**src/rtl/uart_rx_unit.sv**
```systemverilog
// Oversampling UART receiver: 2-FF synchronized rxd, majority-of-three bit decision
// on the ce_i tick grid, ready/read handshake with sticky framing/parity/overrun flags.
module uart_rx_unit #(
    parameter int OVS       = 16,
    parameter int DATA_BITS = 8,
    parameter int PARITY    = 0
) (
    input  logic                 clk_i,
    input  logic                 reset_n_i,
    input  logic                 ce_i,
    input  logic                 rxd_i,
    input  logic                 rd_i,
    output logic [DATA_BITS-1:0] data_o,
    output logic                 ready_o,
    output logic                 ferr_o,
    output logic                 perr_o,
    output logic                 oerr_o,
    output logic                 busy_o
);

    localparam int CW = $clog2(OVS);
    localparam int NW = $clog2(DATA_BITS);
    localparam logic [CW-1:0] C_S0   = CW'(OVS/2 - 1);
    localparam logic [CW-1:0] C_S1   = CW'(OVS/2);
    localparam logic [CW-1:0] C_DEC  = CW'(OVS/2 + 1);
    localparam logic [CW-1:0] C_WRAP = CW'(OVS - 1);
    localparam logic [NW-1:0] N_LAST = NW'(DATA_BITS - 1);

    typedef enum logic [2:0] {
        S_IDLE,
        S_START,
        S_DATA,
        S_PARITY,
        S_STOP,
        S_BREAK
    } state_t;

    state_t                 state_reg;
    logic                   rxd_meta_reg;
    logic                   rxs_reg;
    logic [CW-1:0]          cnt_reg;
    logic [NW-1:0]          nbit_reg;
    logic [DATA_BITS-1:0]   shift_reg;
    logic                   smp0_reg;
    logic                   smp1_reg;
    logic                   perr_frame_reg;

    logic                   majority;
    logic                   at_dec;
    logic                   at_wrap;
    logic [CW-1:0]          cnt_next;
    logic                   par_exp;
    logic                   complete;

    assign majority = (smp0_reg & smp1_reg) | (smp0_reg & rxs_reg) | (smp1_reg & rxs_reg);
    assign at_dec   = (cnt_reg == C_DEC);
    assign at_wrap  = (cnt_reg == C_WRAP);
    assign cnt_next = at_wrap ? '0 : cnt_reg + CW'(1);
    // Odd parity expects the complement of the data XOR
    assign par_exp  = (^shift_reg) ^ (PARITY == 1);
    assign complete = ce_i && (state_reg == S_STOP) && at_dec;
    assign busy_o   = (state_reg != S_IDLE);

    always_ff @(posedge clk_i or negedge reset_n_i) begin
        if (!reset_n_i) begin
            rxd_meta_reg <= 1'b1;
            rxs_reg      <= 1'b1;
        end else begin
            rxd_meta_reg <= rxd_i;
            rxs_reg      <= rxd_meta_reg;
        end
    end

    always_ff @(posedge clk_i or negedge reset_n_i) begin
        if (!reset_n_i) begin
            state_reg      <= S_IDLE;
            cnt_reg        <= '0;
            nbit_reg       <= '0;
            shift_reg      <= '0;
            smp0_reg       <= 1'b1;
            smp1_reg       <= 1'b1;
            perr_frame_reg <= 1'b0;
            data_o         <= '0;
            ready_o        <= 1'b0;
            ferr_o         <= 1'b0;
            perr_o         <= 1'b0;
            oerr_o         <= 1'b0;
        end else begin
            if (ce_i) begin
                if (cnt_reg == C_S0) smp0_reg <= rxs_reg;
                if (cnt_reg == C_S1) smp1_reg <= rxs_reg;
                case (state_reg)
                    S_IDLE: begin
                        if (!rxs_reg) begin
                            state_reg      <= S_START;
                            cnt_reg        <= CW'(1);
                            perr_frame_reg <= 1'b0;
                        end
                    end
                    S_START: begin
                        cnt_reg <= cnt_next;
                        if (at_dec && majority) begin
                            state_reg <= S_IDLE;
                            cnt_reg   <= '0;
                        end else if (at_wrap) begin
                            state_reg <= S_DATA;
                            nbit_reg  <= '0;
                        end
                    end
                    S_DATA: begin
                        cnt_reg <= cnt_next;
                        if (at_dec) shift_reg <= {majority, shift_reg[DATA_BITS-1:1]};
                        if (at_wrap) begin
                            if (nbit_reg == N_LAST)
                                state_reg <= (PARITY != 0) ? S_PARITY : S_STOP;
                            else
                                nbit_reg <= nbit_reg + NW'(1);
                        end
                    end
                    S_PARITY: begin
                        cnt_reg <= cnt_next;
                        if (at_dec) perr_frame_reg <= majority ^ par_exp;
                        if (at_wrap) state_reg <= S_STOP;
                    end
                    S_STOP: begin
                        cnt_reg <= cnt_next;
                        // Decide at mid-stop so the next start edge can be caught early
                        if (at_dec) begin
                            cnt_reg   <= '0;
                            state_reg <= majority ? S_IDLE : S_BREAK;
                        end
                    end
                    S_BREAK: begin
                        if (rxs_reg) state_reg <= S_IDLE;
                    end
                    default: state_reg <= S_IDLE;
                endcase
            end

            // A completion coinciding with rd_i replaces the old flags outright
            if (complete) begin
                data_o  <= shift_reg;
                ready_o <= 1'b1;
                if (rd_i) begin
                    ferr_o <= ~majority;
                    perr_o <= perr_frame_reg;
                    oerr_o <= 1'b0;
                end else begin
                    ferr_o <= ferr_o | ~majority;
                    perr_o <= perr_o | perr_frame_reg;
                    oerr_o <= oerr_o | ready_o;
                end
            end else if (rd_i) begin
                ready_o <= 1'b0;
                ferr_o  <= 1'b0;
                perr_o  <= 1'b0;
                oerr_o  <= 1'b0;
            end
        end
    end

endmodule

```
**config.mk**
```make
export PLATFORM = ihp-sg13g2
export DESIGN_NAME = uart_rx_unit
export DESIGN_NICKNAME = d
export VERILOG_FILES = /design/src/rtl/uart_rx_unit.sv
export SDC_FILE = /design/constraint.sdc
export NUM_CORES = 1
export LEC_CHECK = 0
export BUFFER_PORTS_ARGS = -buffer_cell sg13g2_buf_2
export CORE_MARGIN = 35
export CORE_UTILIZATION = 52
export DETAILED_ROUTE_END_ITERATION = 8
export PLACE_DENSITY = 0.77
export SLEW_MARGIN = 20
export SYNTH_ARGS = -nofsm -noshare
export SYNTH_HDL_FRONTEND = slang
export SYNTH_SLANG_ARGS = --single-unit
export TNS_END_PERCENT = 30
```
**constraint.sdc**
```tcl
create_clock -name clk_i -period 1.05 [get_ports clk_i]
set_input_delay 0.0525 -clock clk_i [delete_from_list [all_inputs] [get_ports clk_i]]
set_output_delay 0.0525 -clock clk_i [all_outputs]
set_load 0.02 [all_outputs]
```
Yosys cells after proc, flatten, opt, wreduce, memory -nomap -nowiden
Cells that the tools add are included.

word-level totals
  register bits = 35
  output and inout port bits = 13

operators by class
  mux-type cells = 31
  add/subtract/negate cells = 2
  bitwise gates (word level) = 10
  eq/ne operators = 21
  reduce and logical (&&, ||, !) cells = 18

operators by type and width
  operator                                                          count
  3-bit 2-to-1 mux                                                  13
  2-bit inequality test (second input constant)                     10
  3-bit one-hot mux with 6 select lines                             1
  4-bit 2-to-1 mux                                                  4
  4-bit one-hot mux with 4 select lines                             1
  4-bit == test (second input constant)                             3
  1-bit 2-to-1 mux                                                  10
  3-bit == test (second input constant)                             3
  8-bit AND reduction                                               1
  8-bit XOR reduction                                               1
  3-bit by 2-bit == test with 1-bit output (second input constant)  2
  3-bit one-hot mux with 2 select lines                             1
  3-bit AND reduction                                               2
  6-bit AND reduction                                               1
  2-bit nonzero test                                                3
  1-bit OR                                                          5
  4-bit by 1-bit adder with 4-bit output (second input constant)    1
  4-bit by 3-bit == test with 1-bit output (second input constant)  1
  2-bit AND reduction                                               2
  4-bit AND reduction                                               1
  4-bit nonzero test                                                1
  3-bit by 1-bit adder with 3-bit output (second input constant)    1
  1-bit bitwise AND                                                 3
  3-bit by 1-bit == test with 1-bit output (second input constant)  1
  other kinds (8)                                                   10

Depth between registers and ports, before layout
Gate-level depths: netlist (run 1).

  word-level depth = 7
  mapped depth = 7
  mapped depth without buffers = 6

Worst setup path before layout (run 1)
No wires, ideal clock.

  kind = register -> register
  from = register cnt_reg[1]
  to = register state_reg[0]
  buffers on the path = 0
  data required time = 0.928 ns
  arrival = 0.929 ns
  path slack = -0.002 ns
  setup time = 0.122 ns
  clock period less this slack = 1.052 ns
  cell stages (with the launch flop) = 7
  cell sequence = dfrbpq_1 > nand2b_2 > nor4_2 > nor2b_1 > or3_1 > nor2_2 > mux2_1

between the ends
  longest elaborated chain between the ends = 4
  elaborated cells between the ends (all ways) = 10
  classes of those cells = eq/ne (6); mux (2); reduce/logical (2)

RTL lines
  what                                                                                                  line  text
  start, declared                                                                                       41    logic [CW-1:0] cnt_reg;
  start signal, assigned                                                                                101   cnt_reg <= cnt_next;
  start signal, assigned                                                                                111   cnt_reg <= cnt_next;
  start signal, assigned                                                                                121   cnt_reg <= cnt_next;
  4-bit == test                                                                                         56    assign at_dec = (cnt_reg == C_DEC);
  1-bit logical AND                                                                                     102   if (at_dec && majority) begin
  3-bit inequality test (no source line) / 3-bit 2-to-1 mux (equally long branches)                     --
  8-bit AND reduction (no source line) / 3-bit one-hot mux with 6 select lines (equally long branches)  --
  end signal, assigned                                                                                  115   state_reg <= (PARITY != 0) ? S_PARITY : S_STOP;
  end signal, assigned                                                                                  130   state_reg <= majority ? S_IDLE : S_BREAK;
  end, declared                                                                                         38    state_t state_reg;

Parallel ways exist; a longest one is shown, timed or not.
A chain may end at the register's enable or synchronous reset.

Final worst setup path (run 1)
  from = register state_reg[2]
  to = register state_reg[0]

between the ends
  longest elaborated chain between the ends = 3
  elaborated cells between the ends (all ways) = 15
  classes of those cells = eq/ne (12); mux (1); reduce/logical (2)

RTL lines
  what                                                                                    line  text
  3-bit by 1-bit == test with 1-bit output (tied with other cells)                        92    case (state_reg)
  3-bit inequality test (no source line) / 2-bit inequality test (equally long branches)  --
  8-bit AND reduction (no source line)                                                    --

Parallel ways exist; a longest one is shown, timed or not.

==> results of run 1 <==
==> synth_stat cells (3+ instances only) <==
| library cell | count | share of area |
|---|---|---|
| nor3_1 | 3 | 0.0086 |
| o21ai_1 | 16 | 0.046 |
| a21oi_1 | 9 | 0.026 |
| inv_1 | 11 | 0.019 |
| nor2_1 | 9 | 0.021 |
| dfrbpq_1 | 35 | 0.54 |
| mux2_1 | 20 | 0.11 |
| nor2b_1 | 4 | 0.011 |
| buf_8 | 4 | 0.030 |
| nand3_1 | 8 | 0.023 |
| nand2_1 | 10 | 0.023 |
| xnor2_1 | 7 | 0.032 |
==> cell type report <==
cell class | instances | area (sq um) | share of cell area
clock buffer | 11 | 145 | 0.0385
clock inverter | 5 | 27.2 | 0.00722
inverter | 13 | 74.4 | 0.0197
multi-input combinational | 111 | 1320 | 0.349
sequential | 35 | 1730 | 0.458
timing repair buffer | 53 | 481 | 0.127
==> power by group through the flow <==
stage	clock [mW]	combinational (mW)	sequential (mW)
after CTS	0.697	0.594	2.04
after floorplan	0	0.404	2.05
after global routing	0.752	0.687	2.06
final	0.677	0.631	2.05
after global placement	0	0.554	2.05
after detailed placement	0	0.575	2.05
==> repair_timing <==
item,in CTS,in global routing
resized for setup,8,7
endpoints found under the setup margin,12,21
hold buffers,2,1
hold endpoints to repair,2,2
pin swaps,4,6
setup buffers,2,4
==> metal layers <==
metal / wire length [um] / up-vias / GRT usage
Metal1: - / 723 / -
Metal2: 2840 / 665 / 0.0781
Metal5: 20 / - / 0
Metal3: 2610 / 24 / 0.0634
Metal4: 100 / 2 / 0.00162
==> worst register-to-register path: cells and delay by family (launching register included) <==
| family | cells | stage delay, ns |
|---|---|---|
| buffers and inverters | 1 | 0.09 |
| AND/OR/NAND/NOR | 5 | 0.50 |
| multiplexers | 1 | 0.16 |
| flip-flops | 1 | 0.21 |
==> metrics by stage <==
step / util / setup slack [ns]
CTS: 0.664 / -0.0131
global placement: 0.620 / 0.0162
finish: 0.675 / -0.0186
detailed placement: 0.620 / -0.0314
floorplan: - / 0.00227
global route: 0.675 / -0.0664
==> worst paths after layout <==
check / slack [ns] / cells past startpoint / end
hold reg to reg: 0.20 / 0 / rxs_reg
min in group asynchronous: 0.38 / 2 / nbit_reg[1]
hold / removal: 0.11 / 3 / state_reg[1]
setup reg to reg: -0.02 / 7 / state_reg[0]
setup / recovery: -0.02 / 7 / state_reg[0]
max in group asynchronous: 0.31 / 4 / shift_reg[7]
==> kinds of logic after synthesis <==
group / count (synthesis)
xor+xnor: 8
compound gates: 30
mux: 20
buf+inv: 17
flops: 35
simple gates: 53
==> impl_metrics.csv, run 1 <==
group,metric,value,unit
run_status,outcome,"finished, violations left",
run_status,violations,"negative setup slack",
critical_path,crit_family,"simple AND/OR/NAND/NOR gates",
global_routing,track_usage,0.0354,
synthesis,synth_area,3180,sq um
place,port_buffers,17,
final_layout,finalNetCount,228,
synthesis,synthXorXnorAreaFrac,0.0366,
pwr,leakagePower,135,nW
pwr,p_per_area,889,nW/um^2
detailed_routing,routed_via_density,6.20,
timing,tns,-0.0222,ns
critical_path,startpoint,"state_reg[2]",
detailed_routing,vias,1414,
synthesis,synthMuxAreaShare,0.114,
timing,fin_crit,1.07,ns
synthesis,ys_seq_area_frac,0.540,
final_layout,fin_area,3770,sq um
timing,rsz0062_at_grt,"yes",
synthesis,synth-simple-area-share,0.166,
critical_path,r2r-start,"state_reg[2]",
pwr,switching_share,0.225,
critical_path,worst-path-buf-inv,1,
final_layout,num_antenna_cells,0,
hold_path,hp-class,"in -> reg",
detailed_routing,postRouteAntennaNets,0,
pwr,p_sw,0.756,mW
floorplanning,ios,18,
synthesis,synth_fp_nets,168,
floorplanning,initial_utilization,0.569,
pwr,clockPowerShare,0.202,
clocking,cts-buffers-inserted,9,
clocking,clock_path_buffers,2,
global_routing,grt_pass1_wl,8840,um
pwr,p_seq_frac,0.610,
critical_path,slowest_stage,"dfrbpq_2",
synthesis,ys.flop_type,"dfrbpq_1",
hold_path,hold_path.startpoint,"ce_i",
clocking,clock-root-buffer,"buf_4",
final_layout,final.fill_count,269,
timing,drv_fanout,0,
synthesis,synth_comb_area_leader,"simple AND/OR/NAND/NOR gates",
critical_path,worstSetupStartpointType,"flip-flop",
timing,tightest_slew,0.247,ns
detailed_routing,routed_wl,5570,um
timing,max_clock_freq,0.936,GHz
clocking,h-tree-depth,3,
critical_path,max_stage_delay,0.21,ns
timing,slew_headroom,0.901,
synthesis,netlist_instances,163,
global_routing,antenna_found_initial,0,
global_routing,grt_pass1_vias,1441,
pwr,p_int,2.60,mW
pwr,fin_total_pwr,3.35,mW
floorplanning,n_tap_cell,0,
timing,finClkSkew,0.00936,ns
critical_path,arrival,1.18,ns
synthesis,ys_seq_elements,35,
synthesis,ys_warn_count,1,
detailed_routing,wl_per_cell,24.4,um
detailed_routing,drc,0,
pwr,max-vdd-ir-drop,7270,uV
final_layout,drive_above_1_share,0.263,
timing,finalSetupViolCount,2,
final_layout,final_cell_count_no_fill,228,
critical_path,worst-setup-path-type,"reg -> reg",
synthesis,synth-compound-area-share,0.0908,
timing,hold_viol_final,0,
final_layout,area_growth,18.7,%
floorplanning,die-area,22000,sq um
synthesis,synth.distinct_cells,29,
critical_path,critPathCaptureType,"flip-flop",
timing,drv_slew,0,
place,dpl.hpwl,4210,um
place,place_area,3460,sq um
place,gp_congestion,0.512,
floorplanning,core_area,5580,sq um
pwr,p_comb_frac,0.188,
clocking,clk_latency,0.23,ns
floorplanning,num_rows,19,
final_layout,mostFrequentLayoutCell,"dfrbpq_1",
global_routing,grt_max_degree,9,
critical_path,crit_required,1.16,ns
detailed_routing,drt_pass1_iterations,4,
timing,hold_ws,0.112,ns
critical_path,path_max_fanout,4,
critical_path,crit_chain,"buf_2, nor2_2, nand3_1, nand3_1, or3_1, nor2_2, mux2_1",
flow_run,max_cap_violations,0,
timing,finalWorstSetupSlack,-0.0186,ns
clocking,clkTransAtPathRegs,0.04,ns
floorplanning,die_x,148,um
final_layout,mostFrequentLayoutCells,"27 x dfrbpq_1, 25 x buf_1, 25 x buf_2",
global_routing,grt_overflow,0,
synthesis,avgSynthCellArea,19.5,sq um
clocking,cts_tree,"built",
floorplanning,die_y,148,um
timing,period_share,1.02,
detailed_routing,dr.first_iter.drc_count,96,
place,place_inst,203,
clocking,clock_sinks,35,
(Power assumes the default switching activity.)
==> inputs of run 2 (changes only) <==
--- a/config.mk
+++ b/config.mk
@@ -9,7 +9,8 @@
 export CORE_MARGIN = 35
 export CORE_UTILIZATION = 52
 export DETAILED_ROUTE_END_ITERATION = 8
-export PLACE_DENSITY = 0.77
+export GPL_ROUTABILITY_DRIVEN = 0
+export PLACE_DENSITY = 0.81
 export SLEW_MARGIN = 20
 export SYNTH_ARGS = -nofsm -noshare
 export SYNTH_HDL_FRONTEND = slang
==> impl_metrics.csv, run 2 (synthesis results as in run 1) <==
group,metric,value,unit
place,place_inst,205,
place,dpl.hpwl,4130,um
floorplanning,num_rows,19,
floorplanning,die-area,22000,sq um
floorplanning,initial_utilization,0.569,
detailed_routing,drt_pass1_iterations,4,
timing,fin_crit,1.06,ns
global_routing,use_metal3,0.0559,
floorplanning,ios,18,
timing,slew_headroom,0.906,
floorplanning,die_x,148,um
timing,finClkSkew,0.00669,ns
floorplanning,n_tap_cell,0,
detailed_routing,wl_metal4,231,um
run_status,violations,"negative setup slack",
final_layout,num_antenna_cells,0,
pwr,max-vdd-ir-drop,4980,uV
run_status,outcome,"finished, violations left",
final_layout,final_cell_count_no_fill,230,
flow_run,max_cap_violations,0,
critical_path,worstSetupStartpointType,"flip-flop",
floorplanning,die_y,148,um
place,place_ws,-0.0147,ns
clocking,h-tree-depth,3,
clocking,clock_path_buffers,2,
pwr,leakagePower,134,nW
timing,hold_ws,0.0630,ns
global_routing,track_usage,0.0337,
detailed_routing,wl_metal3,2520,um
timing,rsz0062_at_grt,"yes",
timing,period_share,1.01,
timing,drv_slew,0,
timing,tightest_slew,0.236,ns
detailed_routing,vias,1422,
critical_path,arrival,1.17,ns
clocking,cts_tree,"built",
detailed_routing,postRouteAntennaNets,0,
final_layout,finalNetCount,230,
floorplanning,core_area,5580,sq um
global_routing,use_metal2,0.0814,
timing,tns,-0.0273,ns
final_layout,mostFrequentLayoutCells,"28 x buf_1, 27 x dfrbpq_1, 22 x buf_2",
detailed_routing,wl_metal2,2800,um
clocking,clk_latency,0.22,ns
timing,max_clock_freq,0.940,GHz
global_routing,metal4_usage,0,
timing,finalSetupViolCount,3,
hold_path,hp-class,"in -> async",
final_layout,drive_above_1_share,0.270,
final_layout,mostFrequentLayoutCell,"buf_1",
global_routing,grt_max_degree,9,
detailed_routing,routed_via_density,6.18,
timing,finalWorstSetupSlack,-0.0138,ns
global_routing,grt_pass1_wl,8510,um
clocking,clock-root-buffer,"buf_4",
critical_path,path_max_fanout,4,
clocking,clock_sinks,35,
detailed_routing,wl_per_cell,24.1,um
detailed_routing,drc,0,
global_routing,grt_pass1_vias,1387,
global_routing,grt_overflow,0,
critical_path,worst-setup-path-type,"reg -> reg",
final_layout,area_growth,21.0,%
global_routing,busiest_layer,"Metal2",
clocking,cts-buffers-inserted,9,
clocking,clkTransAtPathRegs,0.04,ns
detailed_routing,dr.first_iter.drc_count,73,
global_routing,antenna_found_initial,0,
detailed_routing,routed_wl,5550,um
timing,hold_viol_final,0,
critical_path,crit_required,1.15,ns
timing,drv_fanout,0,
critical_path,critPathCaptureType,"flip-flop",
pwr,p_per_area,884,nW/um^2
pwr,fin_total_pwr,3.40,mW
place,port_buffers,17,
run 2: timing repair:
action	in CTS	in global routing
endpoints found under the hold margin	2	0
pin swaps	4	9
setup buffers	3	4
setup endpoints to repair	21	25
resized for setup	9	13
cloned	0	0
hold buffers	2	0
run 2: layer usage:
layer / vias to the layer above / part of all wire
Metal2: 656 / 0.50
Metal3: 41 / 0.45
Metal4: 0 / 0.042
Metal1: 725 / -
Metal5: - / 0
run 2: cell type report:
type	instances	area [sq um]
fill	262	1740
inverter	13	74.4
clock buffer	11	145
multi-input combinational	111	1330
clock inverter	5	27.2
sequential	35	1730
timing repair buffer	55	539
run 2: worst max-delay path: stages, from the launching register on:
cell and delay, ns:
dfrbpq_2 0.20, buf_1 0.09, nor4_2 0.15, nor2b_1 0.06
or3_1 0.20, a221oi_1 0.19, inv_1 0.05
run 2: stage by stage:
step / utilization / instance area (sq um)
floorplan: - / 3180
global placement: 0.624 / 3490
detailed placement: 0.624 / 3490
CTS: 0.669 / 3740
global route: 0.688 / 3840
finish: 0.688 / 3840
run 2: worst paths after layout:
check,endpoint,slack [ns],startpoint,cells after the start
worst max register to register,state_reg[2],-0.01,cnt_reg[2],6
worst min-delay path,nbit_reg[2],0.06,reset_n_i,1
worst max-delay path,state_reg[2],-0.01,cnt_reg[2],6
max in group asynchronous,perr_o,0.64,reset_n_i,3
worst min register to register,rxs_reg,0.20,rxd_meta_reg,0
min in group clk_i,state_reg[1],0.11,ce_i,3
run 2: power by group:
group          internal [mW]  switching, mW
sequential              1.97         0.0662
clock                  0.349          0.309
combinational          0.322          0.383
==> inputs of run 3 (changes only) <==
--- a/config.mk
+++ b/config.mk
@@ -5,13 +5,14 @@
 export SDC_FILE = /design/constraint.sdc
 export NUM_CORES = 1
 export LEC_CHECK = 0
+export ABC_AREA = 1
 export BUFFER_PORTS_ARGS = -buffer_cell sg13g2_buf_2
 export CORE_MARGIN = 35
 export CORE_UTILIZATION = 52
 export DETAILED_ROUTE_END_ITERATION = 8
 export GPL_ROUTABILITY_DRIVEN = 0
 export PLACE_DENSITY = 0.81
-export SLEW_MARGIN = 20
+export SLEW_MARGIN = 15
 export SYNTH_ARGS = -nofsm -noshare
 export SYNTH_HDL_FRONTEND = slang
 export SYNTH_SLANG_ARGS = --single-unit
==> impl_metrics.csv, run 3 <==
group,metric,value,unit
final_layout,mostFrequentLayoutCells,"48 x nand2_1, 30 x buf_1, 28 x o21ai_1, 28 x dfrbpq_1, 26 x inv_1",
critical_path,crit_required,1.15,ns
hold_path,hp-class,"in -> async",
final_layout,num_antenna_cells,0,
detailed_routing,drc,0,
critical_path,critPathCaptureType,"flip-flop",
final_layout,area_growth,18.5,%
final_layout,fin_area,3740,sq um
floorplanning,core_area,5580,sq um
floorplanning,die-area,21900,sq um
timing,finalWorstSetupSlack,0.0337,ns
synthesis,ys_seq_area_frac,0.544,
synthesis,synth_area,3150,sq um
place,place_area,3430,sq um
synthesis,synthTopCellsByCount,"51 x nand2_1, 35 x dfrbpq_1, 28 x o21ai_1",
place,port_buffers,17,
synthesis,ys_warn_count,1,
final_layout,drive_above_1_share,0.208,
clocking,cts-buffers-inserted,9,
global_routing,metal4_usage,0,
place,place_ws,-0.000535,ns
detailed_routing,drt_pass1_iterations,4,
synthesis,ys_seq_elements,35,
timing,finClkSkew,0.00475,ns
synthesis,synthTopCellsByArea,"dfrbpq_1 54%, nand2_1 12%, o21ai_1 8.1%",
clocking,clock_path_buffers,2,
critical_path,worstSetupStartpointType,"flip-flop",
synthesis,avgSynthCellArea,15.6,sq um
pwr,p_per_area,948,nW/um^2
final_layout,register_area,1730,sq um
floorplanning,num_rows,19,
timing,tightest_slew,0.207,ns
global_routing,grt_pass1_vias,1422,
global_routing,grt_max_degree,9,
floorplanning,initial_utilization,0.564,
place,dpl.hpwl,4070,um
detailed_routing,postRouteAntennaNets,0,
timing,fin_crit,1.02,ns
synthesis,yosysMostFrequentCell,"nand2_1",
global_routing,use_metal2,0.0882,
synthesis,netlist_instances,202,
final_layout,mostFrequentLayoutCell,"nand2_1",
synthesis,yosys.area.top_type,"dfrbpq_1",
critical_path,worst-setup-path-type,"reg -> reg",
global_routing,grt_overflow,0,
pwr,max-vdd-ir-drop,12900,uV
clocking,clkTransAtPathRegs,0.04,ns
pwr,leakagePower,132,nW
timing,hold_viol_final,0,
final_layout,final.fill_count,288,
run_status,outcome,"completed",
critical_path,path_max_fanout,5,
detailed_routing,routed_wl,5360,um
clocking,clk_latency,0.22,ns
timing,drv_fanout,0,
clocking,clock_sinks,35,
clocking,h-tree-depth,3,
global_routing,track_usage,0.0333,
global_routing,use_metal3,0.0493,
global_routing,busiest_layer,"Metal2",
final_layout,multiInputGateArea,1260,sq um
detailed_routing,wl_per_cell,20.3,um
synthesis,synth.top_cell.area_share,0.544,
floorplanning,ios,18,
final_layout,finalNetCount,264,
synthesis,synth.distinct_cells,24,
critical_path,r2r_slack,0.03,ns
flow_run,max_cap_violations,0,
detailed_routing,routed_via_density,5.50,
global_routing,grt_pass1_wl,8260,um
timing,finalSetupViolCount,0,
floorplanning,n_tap_cell,0,
floorplanning,die_y,148,um
clocking,cts_tree,"built",
clocking,clock-root-buffer,"buf_4",
timing,drv_slew,0,
detailed_routing,vias,1453,
detailed_routing,dr.first_iter.drc_count,85,
timing,tns,0,ns
synthesis,ys.flop_type,"dfrbpq_1",
timing,max_clock_freq,0.984,GHz
global_routing,antenna_found_initial,0,
synthesis,synth_fp_nets,207,
timing,slew_headroom,0.917,
critical_path,arrival,1.12,ns
floorplanning,die_x,148,um
timing,period_share,0.968,
-- run 3: worst paths after layout --
path,startpoint,endpoint,cells after the start
setup / recovery,state_reg[2],nbit_reg[2],8
hold / removal,reset_n_i,shift_reg[6],1
setup reg to reg,state_reg[2],nbit_reg[2],8
hold reg to reg,rxd_meta_reg,rxs_reg,0
max in group asynchronous,reset_n_i,data_o[0],2
min in group clk_i,ce_i,smp1_reg,3
-- run 3: kinds of logic after synthesis --
group                  after synthesis  share of synthesized area
XOR/XNOR                             7                     0.0322
flip-flops                          35                      0.544
buffers and inverters               29                     0.0645
multiplexers                         1                    0.00576
AO/OA/AOI/OAI                       39                      0.117
AND/OR/NAND/NOR                     91                      0.236
-- run 3: critical path, cell delays in order, from the launching register on --
cell	delay (ns)
dfrbpq_2	0.21
inv_4	0.04
nand2_2	0.07
nor2_2	0.11
o21ai_1	0.13
nand2_2	0.07
nand2_2	0.08
o21ai_1	0.09
and2_1	0.10
-- run 3: metal layers --
metal / share of wire / vias up / wire length (um)
Metal1: - / 806 / -
Metal2: 0.58 / 621 / 3110
Metal3: 0.40 / 26 / 2130
Metal4: 0.023 / 0 / 122
Metal5: 0 / - / 0
-- run 3: what timing repair did --
item	in CTS	in global routing
hold buffers	2	0
setup endpoints to repair	3	23
pin swaps	0	8
setup buffers	0	9
endpoints found under the hold margin	2	0
gates resized for setup	1	10
-- run 3: layout make-up --
type	count	share of cell area
clock inverter	5	0.00729
multi-input combinational	138	0.337
clock buffer	11	0.0389
timing repair buffer	50	0.115
sequential	35	0.462
inverter	25	0.0403
-- run 3: per-stage QoR --
stage	utilization	std cells	hold slack [ns]	total power [mW]
after floorplan	-	202	0.103	2.62
after global placement	0.615	237	0.162	2.80
after detailed placement	0.615	237	0.164	2.82
after CTS	0.652	255	0.0566	3.49
after global routing	0.669	264	0.0440	3.69
final	0.669	264	0.0555	3.54
-- run 3: where the power goes --
part / internal [mW] / switching [mW]
Combinational: 0.258 / 0.432
Clock: 0.349 / 0.320
Sequential: 2.08 / 0.0994
Total: 2.69 / 0.852
